**config.mk**
```make
export PLATFORM = ihp-sg13g2
export DESIGN_NAME = elastic_pipe
export DESIGN_NICKNAME = d
export VERILOG_FILES = /design/src/rtl/elastic_pipe.sv
export SDC_FILE = /design/constraint.sdc
export NUM_CORES = 1
export LEC_CHECK = 0
export ABC_AREA = 1
export BUFFER_PORTS_ARGS = -buffer_cell sg13g2_buf_1
export CAP_MARGIN = 25
export CELL_PAD_IN_SITES_DETAIL_PLACEMENT = 2
export CELL_PAD_IN_SITES_GLOBAL_PLACEMENT = 2
export CORE_MARGIN = 20
export CORE_UTILIZATION = 39
export DETAILED_ROUTE_END_ITERATION = 10
export PLACE_DENSITY_LB_ADDON = 0.05
export SLEW_MARGIN = 15
export SYNTH_ARGS = -nofsm -noshare
export SYNTH_HDL_FRONTEND = slang
export SYNTH_SLANG_ARGS = --single-unit
```
**constraint.sdc**
```tcl
create_clock -name clk -period 1.3 [get_ports clk]
set_clock_uncertainty 0.15 [all_clocks]
set_input_delay 0.195 -clock clk [delete_from_list [all_inputs] [get_ports clk]]
set_output_delay 0.195 -clock clk [all_outputs]
set_load 0.1 [all_outputs]
```
**src/rtl/elastic_pipe.sv**
```systemverilog
// Elastic pipeline register chain.
// Each stage pairs a main register with a skid register so every ready is a flop output and
// back-pressure never ripples combinationally through the chain. Adds a global hold, a flush
// that drops every entry, and a registered occupancy count.
module elastic_pipe #(
   parameter int unsigned WIDTH  = 32,
   parameter int unsigned STAGES = 2,
   parameter int unsigned CW     = $clog2(2 * STAGES + 1)
) (
   input  logic             clk,
   input  logic             reset,
   input  logic             in_valid,
   output logic             in_ready,
   input  logic [WIDTH-1:0] in_data,
   output logic             out_valid,
   input  logic             out_ready,
   output logic [WIDTH-1:0] out_data,
   input  logic             hold,
   input  logic             flush,
   output logic [CW-1:0]    occupancy
);

   // Per-stage state
   logic [STAGES-1:0] m_valid_q, m_valid_d;
   logic [STAGES-1:0] s_valid_q, s_valid_d;
   logic [WIDTH-1:0]  m_data_q [STAGES];
   logic [WIDTH-1:0]  m_data_d [STAGES];
   logic [WIDTH-1:0]  s_data_q [STAGES];
   logic [WIDTH-1:0]  s_data_d [STAGES];
   logic [CW-1:0]     occ_q, occ_d;

   // Per-stage handshake view
   logic [STAGES-1:0] up_valid;
   logic [WIDTH-1:0]  up_data [STAGES];
   logic [STAGES-1:0] dn_ready;
   logic [STAGES-1:0] xfer_in;
   logic [STAGES-1:0] xfer_out;

   for (genvar g = 0; g < STAGES; g++) begin : g_stage
      if (g == 0) begin : g_head
         assign up_valid[g] = in_valid;
         assign up_data[g]  = in_data;
      end else begin : g_body
         assign up_valid[g] = m_valid_q[g-1];
         assign up_data[g]  = m_data_q[g-1];
      end

      if (g == STAGES - 1) begin : g_tail
         assign dn_ready[g] = out_ready;
      end else begin : g_inner
         // Downstream readiness is the next stage's registered skid-empty flag.
         assign dn_ready[g] = ~s_valid_q[g+1];
      end

      assign xfer_in[g]  = up_valid[g] & ~s_valid_q[g];
      assign xfer_out[g] = m_valid_q[g] & dn_ready[g];
   end

   // Next-state for every stage's main/skid registers, then hold and flush overrides
   always_comb begin
      m_valid_d = m_valid_q;
      s_valid_d = s_valid_q;
      m_data_d  = m_data_q;
      s_data_d  = s_data_q;
      if (!hold) begin
         for (int unsigned i = 0; i < STAGES; i++) begin
            if (!m_valid_q[i] || xfer_out[i]) begin
               // Main slot is free this edge: refill from skid first to keep FIFO order.
               if (s_valid_q[i]) begin
                  m_valid_d[i] = 1'b1;
                  m_data_d[i]  = s_data_q[i];
               end else if (xfer_in[i]) begin
                  m_valid_d[i] = 1'b1;
                  m_data_d[i]  = up_data[i];
               end else begin
                  m_valid_d[i] = 1'b0;
               end
               s_valid_d[i] = 1'b0;
            end else if (xfer_in[i]) begin
               // Main is stalled: the beat accepted on the registered ready parks in the skid.
               s_valid_d[i] = 1'b1;
               s_data_d[i]  = up_data[i];
            end
         end
      end
      // Flush overrides hold.
      if (flush) begin
         m_valid_d = '0;
         s_valid_d = '0;
      end
   end

   // Occupancy of the next state, so the count lands in the same edge as the valid bits
   always_comb begin
      occ_d = '0;
      for (int unsigned i = 0; i < STAGES; i++) begin
         occ_d = occ_d + CW'(m_valid_d[i]) + CW'(s_valid_d[i]);
      end
   end

   // State registers with asynchronous active-low reset
   always_ff @(posedge clk or negedge reset) begin
      if (!reset) begin
         m_valid_q <= '0;
         s_valid_q <= '0;
         occ_q     <= '0;
         for (int unsigned i = 0; i < STAGES; i++) begin
            m_data_q[i] <= '0;
            s_data_q[i] <= '0;
         end
      end else begin
         m_valid_q <= m_valid_d;
         s_valid_q <= s_valid_d;
         occ_q     <= occ_d;
         for (int unsigned i = 0; i < STAGES; i++) begin
            m_data_q[i] <= m_data_d[i];
            s_data_q[i] <= s_data_d[i];
         end
      end
   end

   // Outputs are flops; only hold gates the handshake strobes so no transfer is seen
   always_comb begin
      in_ready  = ~s_valid_q[0] & ~hold;
      out_valid = m_valid_q[STAGES-1] & ~hold;
      out_data  = m_data_q[STAGES-1];
      occupancy = occ_q;
   end

endmodule

```
**ihp-sg13g2_excerpts/config.mk**
```make
# Some lines of ihp-sg13g2/config.mk
# The design's config.mk overrides what is set with ?=.
export DONT_USE_CELLS += \
sg13g2_lgcp_1 \
sg13g2_sighold \
sg13g2_slgcp_1 \
sg13g2_dfrbp_2
export IO_PLACER_V ?= Metal2
export IO_PLACER_H ?= Metal3
export MIN_ROUTING_LAYER    ?= Metal2
export MAX_ROUTING_LAYER    ?= Metal5
```
**ihp-sg13g2_excerpts/tech.lef**
```lef
# Some lines of ihp-sg13g2/lef/sg13g2_tech.lef
LAYER Metal1
  TYPE ROUTING ;
  DIRECTION HORIZONTAL ;
  PITCH 0.42 ;
  WIDTH 0.16 ;
END Metal1
LAYER Metal2
  TYPE ROUTING ;
  DIRECTION VERTICAL ;
  PITCH 0.48 ;
  WIDTH 0.20 ;
END Metal2
LAYER Metal3
  TYPE ROUTING ;
  DIRECTION HORIZONTAL ;
  PITCH 0.42 ;
  WIDTH 0.20 ;
END Metal3
LAYER Metal4
  TYPE ROUTING ;
  DIRECTION VERTICAL ;
  PITCH 0.48 ;
  WIDTH 0.20 ;
END Metal4
LAYER Metal5
  TYPE ROUTING ;
  DIRECTION HORIZONTAL ;
  PITCH 0.42 ;
  WIDTH 0.20 ;
END Metal5
# Some lines of ihp-sg13g2/lef/sg13g2_stdcell.lef
SITE CoreSite
  CLASS CORE ;
  SIZE 0.48 BY 3.78 ;
END CoreSite
```
**ihp-sg13g2_excerpts/setRC.tcl**
```tcl
# Some lines of ihp-sg13g2/setRC.tcl
# kohm/um and pF/um, for estimates until the routed wires are extracted.
set_layer_rc -layer Metal2 -resistance 2.53519E-03 -capacitance 1.69121E-04
set_layer_rc -layer Metal3 -resistance 1.54329E-03 -capacitance 1.82832E-04
set_layer_rc -layer Metal4 -resistance 6.31424E-04 -capacitance 1.66454E-04
set_layer_rc -layer Metal5 -resistance 6.84051E-04 -capacitance 8.57431E-05
set_wire_rc -signal -resistance 2.07259E-03 -capacitance 1.73072E-04
set_wire_rc -clock -resistance 2.48603E-03 -capacitance 1.44812E-04
```
**ihp-sg13g2_excerpts/cells.lib**
```liberty
/* Excerpt of the cell library that the flow read, with its values unchanged. It holds, for a
   selection of cell families, the type with the most total area after synthesis of run 1. It also
   covers part of the worst setup path after layout of run 1. Delay tables are given for some arcs
   of that path. Everything else is left out. */
/* ihp-sg13g2/lib/sg13g2_stdcell_typ_1p20V_25C.lib */
library (sg13g2_stdcell_typ_1p20V_25C) {
  delay_model : table_lookup;
  capacitive_load_unit (1,pf);
  leakage_power_unit : "1pW";
  time_unit : "1ns";
  voltage_unit : "1V";
  nom_temperature : 25;
  nom_voltage : 1.2;
  operating_conditions (sg13g2_stdcell_typ_1p20V_25C) {
    process : 1;
    temperature : 25;
    voltage : 1.2;
  }
  lu_table_template (TIMING_DELAY_7x7ds1) {
    variable_1 : input_net_transition;
    variable_2 : total_output_net_capacitance;
  }
  cell (sg13g2_buf_1) {
    area : 7.2576;
    pin (X) {
      direction : "output";
      function : "A";
      max_capacitance : 0.3;
      timing () {
        related_pin : "A";
        timing_sense : positive_unate;
        timing_type : combinational;
        cell_fall (TIMING_DELAY_7x7ds1) {
          index_1 ("0.0186, 0.0966, 0.174, 0.3294, 0.6408, 1.263, 2.5074");
          index_2 ("0.001, 0.0234, 0.039, 0.0648, 0.108, 0.18, 0.3");
          values ( \
            "0.0526983, 0.107891, 0.142774, 0.200168, 0.296146, 0.455843, 0.722237", \
            "0.0854813, 0.142136, 0.177085, 0.234525, 0.330515, 0.491617, 0.756459", \
            "0.105421, 0.163464, 0.198522, 0.256115, 0.352066, 0.511884, 0.778005", \
            "0.132725, 0.194589, 0.229552, 0.287209, 0.383192, 0.54323, 0.809102", \
            "0.16867, 0.237272, 0.27227, 0.32979, 0.425438, 0.585066, 0.851331", \
            "0.212305, 0.292907, 0.329177, 0.387075, 0.482603, 0.641712, 0.908017", \
            "0.262584, 0.362418, 0.402889, 0.463657, 0.559591, 0.719389, 0.985341" \
          );
        }
      }
    }
    pin (A) {
      direction : "input";
      capacitance : 0.00226339;
      rise_capacitance : 0.00229273;
      fall_capacitance : 0.00223405;
    }
  }
  cell (sg13g2_dfrbpq_1) {
    area : 48.9888;
    cell_leakage_power : 510.516;
    pin (Q) {
      direction : "output";
      function : "IQ";
      max_capacitance : 0.3;
    }
    pin (CLK) {
      direction : "input";
      capacitance : 0.00276968;
      rise_capacitance : 0.00296935;
      fall_capacitance : 0.00253673;
    }
    pin (D) {
      direction : "input";
      capacitance : 0.00141962;
      rise_capacitance : 0.00140953;
      fall_capacitance : 0.00142972;
    }
    pin (RESET_B) {
      direction : "input";
      capacitance : 0.00508666;
      rise_capacitance : 0.00509659;
      fall_capacitance : 0.00507838;
    }
    ff (IQ,IQN) {
      clear : "RESET_B'";
      clocked_on : "CLK";
      next_state : "D";
    }
  }
  cell (sg13g2_mux2_1) {
    area : 18.144;
    cell_leakage_power : 246.339;
    pin (X) {
      direction : "output";
      function : "(!S*A0)+(S*A1)";
      max_capacitance : 0.3;
    }
    pin (A0) {
      direction : "input";
      capacitance : 0.00278055;
      rise_capacitance : 0.00282301;
      fall_capacitance : 0.00273808;
    }
    pin (A1) {
      direction : "input";
      capacitance : 0.00288461;
      rise_capacitance : 0.0029269;
      fall_capacitance : 0.00284232;
    }
    pin (S) {
      direction : "input";
      capacitance : 0.00505031;
      rise_capacitance : 0.00509659;
      fall_capacitance : 0.00500403;
    }
  }
  cell (sg13g2_nand2_1) {
    area : 7.2576;
    cell_leakage_power : 81.2456;
    pin (Y) {
      direction : "output";
      function : "!(A*B)";
      max_capacitance : 0.3;
    }
    pin (A) {
      direction : "input";
      capacitance : 0.00288593;
      rise_capacitance : 0.00292764;
      fall_capacitance : 0.00284422;
    }
    pin (B) {
      direction : "input";
      capacitance : 0.00297812;
      rise_capacitance : 0.00309603;
      fall_capacitance : 0.0028602;
    }
  }
  cell (sg13g2_nor2b_2) {
    area : 12.7008;
    pin (Y) {
      direction : "output";
      function : "!(A+!B_N)";
      max_capacitance : 0.6;
      timing () {
        related_pin : "B_N";
        timing_sense : positive_unate;
        timing_type : combinational;
        cell_rise (TIMING_DELAY_7x7ds1) {
          index_1 ("0.0186, 0.0966, 0.174, 0.3294, 0.6408, 1.263, 2.5074");
          index_2 ("0.001, 0.0468, 0.078, 0.1296, 0.216, 0.36, 0.6");
          values ( \
            "0.0785573, 0.213982, 0.30378, 0.452294, 0.700361, 1.11411, 1.80351", \
            "0.116584, 0.252127, 0.34221, 0.490906, 0.739416, 1.15316, 1.84362", \
            "0.14183, 0.278166, 0.368214, 0.51686, 0.765546, 1.17908, 1.86885", \
            "0.178896, 0.316831, 0.406917, 0.555457, 0.803968, 1.21797, 1.90772", \
            "0.230183, 0.372619, 0.462722, 0.611102, 0.859727, 1.27363, 1.96328", \
            "0.299348, 0.451771, 0.541562, 0.690273, 0.938432, 1.35275, 2.04218", \
            "0.39223, 0.563752, 0.653312, 0.801278, 1.05065, 1.46385, 2.15312" \
          );
        }
      }
    }
    pin (A) {
      direction : "input";
      capacitance : 0.00567165;
      rise_capacitance : 0.00582798;
      fall_capacitance : 0.00551533;
    }
    pin (B_N) {
      direction : "input";
      capacitance : 0.00268047;
      rise_capacitance : 0.00272502;
      fall_capacitance : 0.00263592;
    }
  }
  cell (sg13g2_o21ai_1) {
    area : 9.072;
    cell_leakage_power : 126.64;
    pin (Y) {
      direction : "output";
      function : "!((A1+A2)*B1)";
      max_capacitance : 0.3;
    }
    pin (A1) {
      direction : "input";
      capacitance : 0.00337155;
      rise_capacitance : 0.00346418;
      fall_capacitance : 0.00327892;
    }
    pin (A2) {
      direction : "input";
      capacitance : 0.0033406;
      rise_capacitance : 0.00352754;
      fall_capacitance : 0.00315366;
    }
    pin (B1) {
      direction : "input";
      capacitance : 0.00320963;
      rise_capacitance : 0.00329962;
      fall_capacitance : 0.00311964;
    }
  }
}
```
**Cells and area after synthesis of run 1, for the excerpt's cell types**

Cells by type:

| library cell | number | area of all instances (µm²) |
|---|---|---|
| dfrbpq_1 | 135 | 6613.5 |
| o21ai_1 | 160 | 1451.5 |
| nand2_1 | 169 | 1226.5 |
| mux2_1 | 32 | 580.6 |
| buf_1 | 44 | 319.3 |
| nor2b_2 | 4 | 50.8 |
| other types (15) | 133 | 1065.1 |
| total | 677 | 11307.3 |

**Slew, load and delay along the final worst setup path of run 1**

With extracted wires. A load is pins plus wire; the timer also models wire resistance, so a delay can differ from the table's value at that load.

- Path kind: input port to flip-flop
- Arrival at the input port: 0.1950 ns

Arcs:

| library cell | timing arc | edge in and out | input wire delay (ns) | slew at the input (ns) | fanout | load (pF) | arc delay (ns) | output arrival (ns) |
|---|---|---|---|---|---|---|---|---|
| dlygate4sd3_1 | A->X | fall->fall | 0.0000 | 0.0001 | 1 | 0.0041 | 0.3594 | 0.5544 |
| buf_1 | A->X | fall->fall | 0.0000 | 0.0399 | 4 | 0.0239 | 0.1182 | 0.6726 |
| a21oi_1 | B1->Y | fall->rise | 0.0003 | 0.0803 | 2 | 0.0102 | 0.1230 | 0.7959 |
| nor2b_2 | B_N->Y | rise->rise | 0.0001 | 0.1131 | 3 | 0.0142 | 0.1611 | 0.9571 |
| nand2_2 | B->Y | rise->fall | 0.0002 | 0.0752 | 3 | 0.0157 | 0.0857 | 1.0431 |
| nand3_1 | A->Y | fall->rise | 0.0002 | 0.0664 | 1 | 0.0057 | 0.0559 | 1.0991 |
| nand2_1 | B->Y | rise->fall | 0.0000 | 0.0497 | 2 | 0.0119 | 0.0925 | 1.1916 |
| xor2_1 | A->X | fall->fall | 0.0001 | 0.0801 | 1 | 0.0040 | 0.1190 | 1.3107 |

- Arrival time: 1.3107 ns
- Data required time: 1.3862 ns
- Slack: 0.0755 ns

==> results of run 1 <==
sequential cells by signal (all words and copies together), names as in the netlist:
name,count
occupancy,3
m_data_q,32
m_valid_q,2
s_valid_q,2
s_data_q,64
out_data,32
metrics by stage:
step	hold slack [ns]	setup slack [ns]	total power, mW
finish	0.0804	0.0755	14.8
global route	0.0982	0.000999	15.3
CTS	0.0482	0.0110	14.9
global placement	0.128	0.0235	9.55
detailed placement	0.131	-0.0459	9.63
floorplan	0.118	-0.0809	9.02
power by group through the flow:
stage                     registers [mW]  clock network, mW  logic [mW]
final                               7.03               5.17        2.59
after global routing                7.11               5.45        2.76
after CTS                           7.05               5.24        2.62
after detailed placement            7.08                  0        2.54
after global placement              7.05                  0        2.50
after floorplan                     7.00                  0        2.03
worst max-delay path by stage:
stage,end,startpoint
2_1_floorplan,occupancy[1]$_DFF_PN0_,s_valid_q[0]$_DFF_PN0_
3_3_place_gp,occupancy[0]$_DFF_PN0_,hold
3_5_place_dp,s_data_q[24]$_DFFE_PN0P_,hold
4_1_cts,out_data[31]$_DFFE_PN0P_,s_valid_q[1]$_DFF_PN0_
5_1_grt,m_data_q[41]$_DFFE_PN0P_,s_valid_q[0]$_DFF_PN0_
6_report,occupancy[0]$_DFF_PN0_,flush
cell usage after synthesis:
| master | n | area share |
|---|---|---|
| inv_1 | 71 | 0.034 |
| nand2_1 | 169 | 0.11 |
| xor2_1 | 1 | 0.0013 |
| mux2_1 | 32 | 0.051 |
| buf_2 | 21 | 0.017 |
| buf_8 | 5 | 0.010 |
| buf_4 | 2 | 0.0026 |
| nor2b_2 | 4 | 0.0045 |
| a21oi_2 | 1 | 0.0013 |
| buf_1 | 44 | 0.028 |
| nand3_1 | 8 | 0.0064 |
| nand2b_1 | 1 | 0.00080 |
| o21ai_1 | 160 | 0.13 |
| dfrbpq_1 | 135 | 0.58 |
| nor3_2 | 1 | 0.0014 |
| nor2_2 | 6 | 0.0058 |
| nor2_1 | 6 | 0.0039 |
| a21oi_1 | 2 | 0.0016 |
| nand2_2 | 6 | 0.0058 |
| and2_2 | 1 | 0.00096 |
| inv_4 | 1 | 0.00096 |
what timing repair did:
| item | in CTS | in global routing |
|---|---|---|
| setup endpoints to repair | 0 | 10 |
| hold buffers | 35 | 0 |
| resized for setup | 0 | 5 |
| endpoints found under the hold margin | 68 | 0 |
| setup buffers | 0 | 0 |
cells by family after synthesis:
group / Yosys count / synth area share
flops: 135 / 0.585
mux: 32 / 0.0513
compound gates: 163 / 0.131
xor+xnor: 1 / 0.00128
simple gates: 202 / 0.138
buf+inv: 144 / 0.0932
cell type report:
| type | count | share of cell area |
|---|---|---|
| Clock inverter | 7 | 0.00264 |
| Sequential cell | 135 | 0.458 |
| Timing Repair Buffer | 211 | 0.155 |
| Clock buffer | 49 | 0.104 |
| Multi-Input combinational cell | 398 | 0.252 |
| Inverter | 72 | 0.0275 |
layer usage:
metal   vias to the layer above  track usage
Metal3                       13        0.122
Metal4                        0            0
Metal2                     2252        0.176
Metal1                     2645            -
Metal5                        -            0
tightest hold or removal path: stages:
cell	delay [ns]
buf_1	0.05
inv_1	0.03
nand2_1	0.06
nand2_2	0.09
nor2b_2	0.07
nor2b_2	0.05
==> out/qor.txt, run 1 <==
vias in the first global route: 5625
Worst Path Buf+Inv: 2
clock group share of total power: 0.350
Post-DRT Antenna Nets: 0
critical-path cell list: dlygate4sd3_1 > buf_1 > a21oi_1 > nor2b_2 > nand2_2 > nand3_1 > nand2_1 > xor2_1
DRT iter0 DRCs: 182
max-fanout violation count: 1
placed cell area: 12300 um^2
IO Count: 75
Core Area: 28300 um^2
Top delay family on crit path: buffers and inverters
DIE WIDTH: 210 um
total CTS buffers: 49
share of total power in combinational logic: 0.175
crit path DAT: 1.31 ns
WL Metal3: 10900 um
outcome: finished with violations
yosys warns: 1
Critical Path Stages: 8
violated checks: max-fanout violations
Vias/cell: 5.63
Rel. slew slack: 0.910
CTS root buf: buf_8
port bufs: 74
Tapcells: 0
Die Height: 210 um
Mean Syn Cell Area: 16.7 um^2
TritonCTS clock tree: done
Hold Path Class: in -> reg
FF-to-FF Start: s_valid_q[1]$_DFF_PN0_
Final nets: 905
first-pass GRT wire length: 37500 um
Setup crit start kind: primary input
area grow syn2layout: 27.7%
Metal2 WL: 12500 um
Final Hold Fails: 0
Crit-path slowest cell: dlygate4sd3_1
RD Place Congestion: 0.510
sequential share of the synthesized area: 0.585
Crit Path Category: in -> reg
initial antenna violation count: 0
highest routed layer: Metal4
LEAKAGE: 962 nW
placed cell count: 781
Final Core Density: 0.511
Reg area: 6620 um^2
final wirelength: 23400 um
Net Sw Frac: 0.247
share of layout cells above drive strength 1: 0.178
NetSw: 3.65 mW
GR Util All Layers: 0.0732
Final setup viols: 0
#FFs+latches synth: 135
Filler cells: 1704
Metal4 WL post-DR: 47 um
fin crit period: 1.22 ns
PwrDens: 1020 nW/um^2
most common cell after layout, fill and taps aside: nand2_1
vias: 4910
Hold Crit Start: out_ready
VDD IR max: 16.6 mV
placed wire-length estimate: 17500 um
Flop pwr share: 0.475
Routed WL per cell: 26.9 um
CP required: 1.39 ns
DRC: 0
Critical Path End Type: flop
RSZ-0062 raised after global routing: no
most frequent cells in the layout: 169 x nand2_1, 160 x o21ai_1, 133 x dfrbpq_1
Clock transition at path regs: 0.03 ns
crit share post-route: 0.942
reg2reg end: out_data[7]$_DFFE_PN0P_
largest net degree at the start of global routing: 17
Initial Util: 0.400
gr ovfl total: 0
die area: 44200 um^2
Setup Total Neg Slack: 0 ns
Distinct cells, synth: 21
Mapped Cells: 677
hold path depth: 6
Clk Latency, worst-skew pair: 0.37 ns
Max-Cap Viols: 0
Cell Rows: 44
synthesized net count: 715
total internal power: 11.1 mW
Post-Syn Area: 11300 um^2
FMAX: 0.817 GHz
pin slew with the least headroom to its limit: 0.225 ns
n_diodes: 0
Worst Path Max Fanout: 4
cell area after layout: 14400 um^2
critical path's largest stage delay: 0.36 ns
CTS H-tree lvls: 5
clk sinks: 135
Multi-input gate area: 3640 um^2
R2R depth: 6
max-slew violations: 0
R2R setup slack: 0.11 ns
Max clock buf depth: 3
Hold Crit Endpoint: m_valid_q[1]$_DFF_PN0_
DRT Pass-1 Iters: 4
non-filler cells, final: 872
Power figures use the tool's default switching activity.
==> run 2: changes to the inputs <==
--- a/config.mk
+++ b/config.mk
@@ -5,13 +5,14 @@
 export SDC_FILE = /design/constraint.sdc
 export NUM_CORES = 1
 export LEC_CHECK = 0
-export ABC_AREA = 1
+export ABC_AREA = 0
+export ABC_CLOCK_PERIOD_IN_PS = 1300
 export BUFFER_PORTS_ARGS = -buffer_cell sg13g2_buf_1
 export CAP_MARGIN = 25
 export CELL_PAD_IN_SITES_DETAIL_PLACEMENT = 2
 export CELL_PAD_IN_SITES_GLOBAL_PLACEMENT = 2
 export CORE_MARGIN = 20
-export CORE_UTILIZATION = 39
+export CORE_UTILIZATION = 40
 export DETAILED_ROUTE_END_ITERATION = 10
 export PLACE_DENSITY_LB_ADDON = 0.05
 export SLEW_MARGIN = 15
==> out/qor.txt, run 2 <==
critical-path cell list: nor2_2 > buf_1 > buf_8
Vias/cell: 5.97
max reg flops: 64
fin crit period: 1.22 ns
clk sinks: 135
Final setup viols: 0
main flop type after synthesis: dfrbpq_1
max-slew violations: 0
sequential share of the synthesized area: 0.607
clock group share of total power: 0.375
Initial Util: 0.417
max-fanout violation count: 1
most frequent cells in the layout: 134 x dfrbpq_1, 129 x a21oi_1, 96 x buf_1
synthesized net count: 593
Routed WL per cell: 30.8 um
Metal4 WL post-DR: 276 um
share of layout cells above drive strength 1: 0.186
Clk Latency, worst-skew pair: 0.37 ns
placed cell area: 12100 um^2
Rel. slew slack: 0.833
cell area after layout: 14100 um^2
Metal2 WL: 13000 um
Critical Path End Type: primary output
Worst Path Max Fanout: 7
gr ovfl total: 0
GR Util All Layers: 0.0764
Max-Cap Viols: 0
DRT Pass-1 Iters: 4
Net Sw Frac: 0.236
Setup crit start kind: flop
Max clock buf depth: 3
RSZ-0062 raised after global routing: no
PwrDens: 977 nW/um^2
most common cell after layout, fill and taps aside: dfrbpq_1
Core Area: 26100 um^2
cell accounting for the most synthesized area: dfrbpq_1
yosys warns: 1
CTS root buf: buf_8
Design Power: 13.8 mW
pin slew with the least headroom to its limit: 0.419 ns
violated checks: max-fanout violations
placed wire-length estimate: 16700 um
VDD IR max: 10.9 mV
Synth top area share: 0.607
largest net degree at the start of global routing: 17
WL Metal3: 9890 um
non-filler cells, final: 751
top-count cell post-synth: dfrbpq_1
Cell Rows: 42
Clock transition at path regs: 0.03 ns
crit path DAT: 0.88 ns
Mapped Cells: 555
TritonCTS clock tree: done
placed cell count: 662
DRC: 0
n_diodes: 0
Distinct cells, synth: 26
outcome: finished with violations
FMAX: 0.819 GHz
DIE WIDTH: 205 um
Largest Register: s_data_q
synth top area cells: dfrbpq_1 61%, a21oi_1 11%, mux2_1 11%, and2_1 5.4%, nor2_1 4.3%
initial antenna violation count: 0
IO Count: 75
pre-CTS setup slack: -0.0402 ns
first-pass GRT wire length: 36700 um
share of total power in combinational logic: 0.149
Post-Syn Area: 10900 um^2
LEAKAGE: 856 nW
Synth top cells by count: 135 x dfrbpq_1, 129 x a21oi_1, 65 x and2_1, 65 x nor2_1, 64 x mux2_1
NetSw: 3.26 mW
Crit-path slowest cell: dfrbpq_2
post-CTS setup buffers: 0
CTS H-tree lvls: 5
crit share post-route: 0.939
area grow syn2layout: 29.9%
port bufs: 74
#FFs+latches synth: 135
critical path's largest stage delay: 0.23 ns
highest routed layer: Metal4
Crit Path Category: reg -> out
Final Hold Fails: 0
final wirelength: 23100 um
vias in the first global route: 5194
RD Place Congestion: 0.514
Final nets: 784
vias: 4481
worst setup margin: 0.0794 ns
Hold Path Class: in -> reg
total CTS buffers: 49
die area: 42000 um^2
DRT iter0 DRCs: 116
total internal power: 10.6 mW
Mean Syn Cell Area: 19.6 um^2
Die Height: 205 um
Tapcells: 0
CP required: 0.95 ns
Post-DRT Antenna Nets: 0
Flop pwr share: 0.476
run 2: changes by cell type in the layout (fill, tap and decap cells not counted), moves of 13 or more:
cell	before	now
o21ai_1	160	4
and2_1	0	65
buf_4	17	4
inv_1	78	9
mux2_1	32	64
nand2_1	169	1
nor2_1	6	64
a21oi_1	2	129
run 2: kinds of logic after synthesis:
family | synth area share
buf+inv | 0.0560
mux | 0.107
simple gates | 0.110
flops | 0.607
xor+xnor | 0.00400
compound gates | 0.116
run 2: repair_timing:
action,in CTS,in global routing
endpoints found under the hold margin,69,0
resized for setup,2,3
hold buffers,33,0
endpoints found under the setup margin,2,26
run 2: path summary, 6_finish.rpt:
path                                         start  slack [ns]                  endpoint  depth (start not counted)
max in group asynchronous                    reset        0.54  m_data_q[35]$_DFFE_PN0P_                          3
setup / recovery            s_valid_q[0]$_DFF_PN0_        0.08                  in_ready                          3
hold / removal                            in_valid        0.02    s_valid_q[0]$_DFF_PN0_                          4
min in group asynchronous                    reset        0.07  s_data_q[20]$_DFFE_PN0P_                          2
hold reg to reg            out_data[2]$_DFFE_PN0P_        0.15   out_data[2]$_DFFE_PN0P_                          2
setup reg to reg            s_valid_q[1]$_DFF_PN0_        0.10   s_data_q[3]$_DFFE_PN0P_                          5
run 2: final cells by class:
type / count / area, um^2
clock buffers: 49 / 1500
inverters: 4 / 29.0
fillers: 1496 / 12000
repair buffers: 209 / 2280
multi-input cells: 347 / 3680
clock inverters: 7 / 38.1
flip-flops and latches: 135 / 6620
run 2: metrics by stage:
stage	TNS (ns)	hold WS, ns	utilization
2_1_floorplan	-7.72	0.115	-
3_3_place_gp	0	0.141	0.461
3_5_place_dp	-0.778	0.145	0.461
4_1_cts	0	0.0121	0.541
5_1_grt	0	0.0369	0.541
6_report	0	0.0241	0.541
run 2: worst max-delay path, delay by kind of cell (launching register included):
family | cells | cell delay (ns)
DFF | 1 | 0.23
buffers and inverters | 2 | 0.20
and+or+nand+nor | 1 | 0.07
run 2: power groups by stage:
stage | Combinational, mW | Clock [mW] | Sequential [mW]
3_3_place_gp | 1.98 | 0 | 6.60
2_1_floorplan | 1.58 | 0 | 6.55
3_5_place_dp | 2.01 | 0 | 6.63
5_1_grt | 2.20 | 5.43 | 6.64
4_1_cts | 2.09 | 5.23 | 6.60
6_report | 2.06 | 5.18 | 6.58
run 2: layer usage:
metal	global-route usage	up-vias
Metal1	-	2364
Metal2	0.196	2096
Metal3	0.117	21
Metal4	0.00158	0
Metal5	0	-
==> run 3: changes to the inputs <==
--- a/config.mk
+++ b/config.mk
@@ -9,7 +9,7 @@
 export ABC_CLOCK_PERIOD_IN_PS = 1300
 export BUFFER_PORTS_ARGS = -buffer_cell sg13g2_buf_1
 export CAP_MARGIN = 25
-export CELL_PAD_IN_SITES_DETAIL_PLACEMENT = 2
+export CELL_PAD_IN_SITES_DETAIL_PLACEMENT = 1
 export CELL_PAD_IN_SITES_GLOBAL_PLACEMENT = 2
 export CORE_MARGIN = 20
 export CORE_UTILIZATION = 40
==> out/qor.txt, run 3 (same netlist as run 2, synthesis figures left out) <==
vias: 4416
Final Hold Fails: 0
max-fanout violation count: 1
LEAKAGE: 808 nW
reg2reg end: occupancy[0]$_DFF_PN0_
TritonCTS clock tree: done
RSZ-0062 raised after global routing: no
Rel. slew slack: 0.833
Design Power: 13.8 mW
die area: 42000 um^2
CP required: 0.95 ns
share of total power in combinational logic: 0.148
Crit Path Category: reg -> out
area grow syn2layout: 29.9%
Routed WL per cell: 29.0 um
CTS root buf: buf_8
cell area after layout: 14200 um^2
fin crit period: 1.22 ns
critical path's largest stage delay: 0.34 ns
Cell Rows: 42
max-slew violations: 0
Clock transition at path regs: 0.02 ns
Hold Crit Start: in_valid
largest net degree at the start of global routing: 17
WL Metal3: 9470 um
placed cell count: 662
NetSw: 3.23 mW
crit share post-route: 0.937
share of layout cells above drive strength 1: 0.190
max reg flops: 64
Initial Util: 0.417
pre-CTS setup slack: -0.0422 ns
placed wire-length estimate: 16100 um
Final setup viols: 0
critical-path cell list: buf_1
Hold Path Class: in -> reg
Worst Path Buf+Inv: 1
initial antenna violation count: 0
outcome: finished with violations
first-pass GRT wire length: 34900 um
gr ovfl total: 0
Critical Path Stages: 1
GR Util All Layers: 0.0727
DRT Pass-1 Iters: 4
DRC: 0
RD Place Congestion: 0.514
clk sinks: 135
violated checks: max-fanout violations
Post-DRT Antenna Nets: 0
hold path depth: 4
CTS H-tree lvls: 5
Die Height: 205 um
DRT iter0 DRCs: 122
IO Count: 75
pin slew with the least headroom to its limit: 0.420 ns
n_diodes: 0
Net Sw Frac: 0.234
PwrDens: 974 nW/um^2
Clk Latency, worst-skew pair: 0.37 ns
Critical Path End Type: primary output
Vias/cell: 5.88
Tapcells: 0
most frequent cells in the layout: 133 x dfrbpq_1, 129 x a21oi_1, 94 x buf_1
worst setup margin: 0.0821 ns
final wirelength: 21700 um
Setup crit start kind: flop
non-filler cells, final: 751
crit path DAT: 0.87 ns
Crit-path slowest cell: buf_1
Hold Crit Endpoint: s_valid_q[0]$_DFF_PN0_
most common cell after layout, fill and taps aside: dfrbpq_1
Metal2 WL: 12100 um
Max-Cap Viols: 0
Largest Register: s_data_q
clock group share of total power: 0.375
Core Area: 26100 um^2
Final nets: 784
FMAX: 0.821 GHz
total internal power: 10.6 mW
Metal4 WL post-DR: 110 um
Final Core Density: 0.541
Top delay family on crit path: buffers and inverters
placed cell area: 12100 um^2
R2R setup slack: 0.13 ns
R2R depth: 5
Max clock buf depth: 3
DIE WIDTH: 205 um
port bufs: 74
Flop pwr share: 0.477
FF-to-FF Start: m_valid_q[0]$_DFF_PN0_
Worst Path Max Fanout: 1
VDD IR max: 8.61 mV
vias in the first global route: 5065
total CTS buffers: 49
==> run 3: cell count changes in the layout (fill, tap and decap cells not counted) <==
cell      change
buf_2         +2
dfrbpq_2      +1
buf_1         -2
dfrbpq_1      -1
==> run 3: power groups by stage <==
stage | registers [mW] | clock network (mW) | logic (mW)
6_report | 6.58 | 5.17 | 2.04
5_1_grt | 6.64 | 5.43 | 2.18
4_1_cts | 6.59 | 5.23 | 2.08
3_5_place_dp | 6.62 | 0 | 2.00
3_3_place_gp | 6.60 | 0 | 1.98
2_1_floorplan | 6.55 | 0 | 1.58
==> run 3: worst max path at each step <==
| stage | endpoint | from | slack [ns] |
|---|---|---|---|
| finish | occupancy[0] | occupancy[0]$_DFF_PN0_ | 0.08 |
| global route | in_ready | s_valid_q[0]$_DFF_PN0_ | 0.02 |
| CTS | in_ready | s_valid_q[0]$_DFF_PN0_ | 0.01 |
| detailed placement | out_data[23]$_DFFE_PN0P_ | hold | -0.04 |
| global placement | s_data_q[37]$_DFFE_PN0P_ | hold | 0.01 |
| floorplan | s_data_q[10]$_DFFE_PN0P_ | hold | -0.13 |
==> run 3: final cells by class <==
type / count / area [um^2]
timing repair buffer: 209 / 2280
clock buffer: 49 / 1500
sequential: 135 / 6620
fill: 1587 / 12000
multi-input combinational: 347 / 3680
inverter: 4 / 29.0
clock inverter: 7 / 38.1
==> run 3: repair_timing <==
item                                    CTS  global route
endpoints found under the setup margin    0            39
setup buffers                             0             0
hold buffers                             33             0
hold endpoints to repair                 69             0
resized for setup                         0             8
==> run 3: worst min-delay path, cell delays in order <==
cell	delay, ns
buf_1	0.08
nand2b_1	0.05
a221oi_1	0.08
buf_1	0.10
==> run 3: per-layer routing <==
metal / share of wire / up-vias / global-route usage
Metal2: 0.56 / 2029 / 0.186
Metal5: 0.0015 / - / 0
Metal1: - / 2360 / -
Metal4: 0.0051 / 2 / 0
Metal3: 0.44 / 25 / 0.114
==> run 3: stage by stage <==
step	hold slack [ns]	TNS (ns)
final	0.0223	0
after global routing	0.0365	0
after global placement	0.141	0
after detailed placement	0.144	-0.196
after floorplan	0.115	-7.72
after CTS	0.00400	0
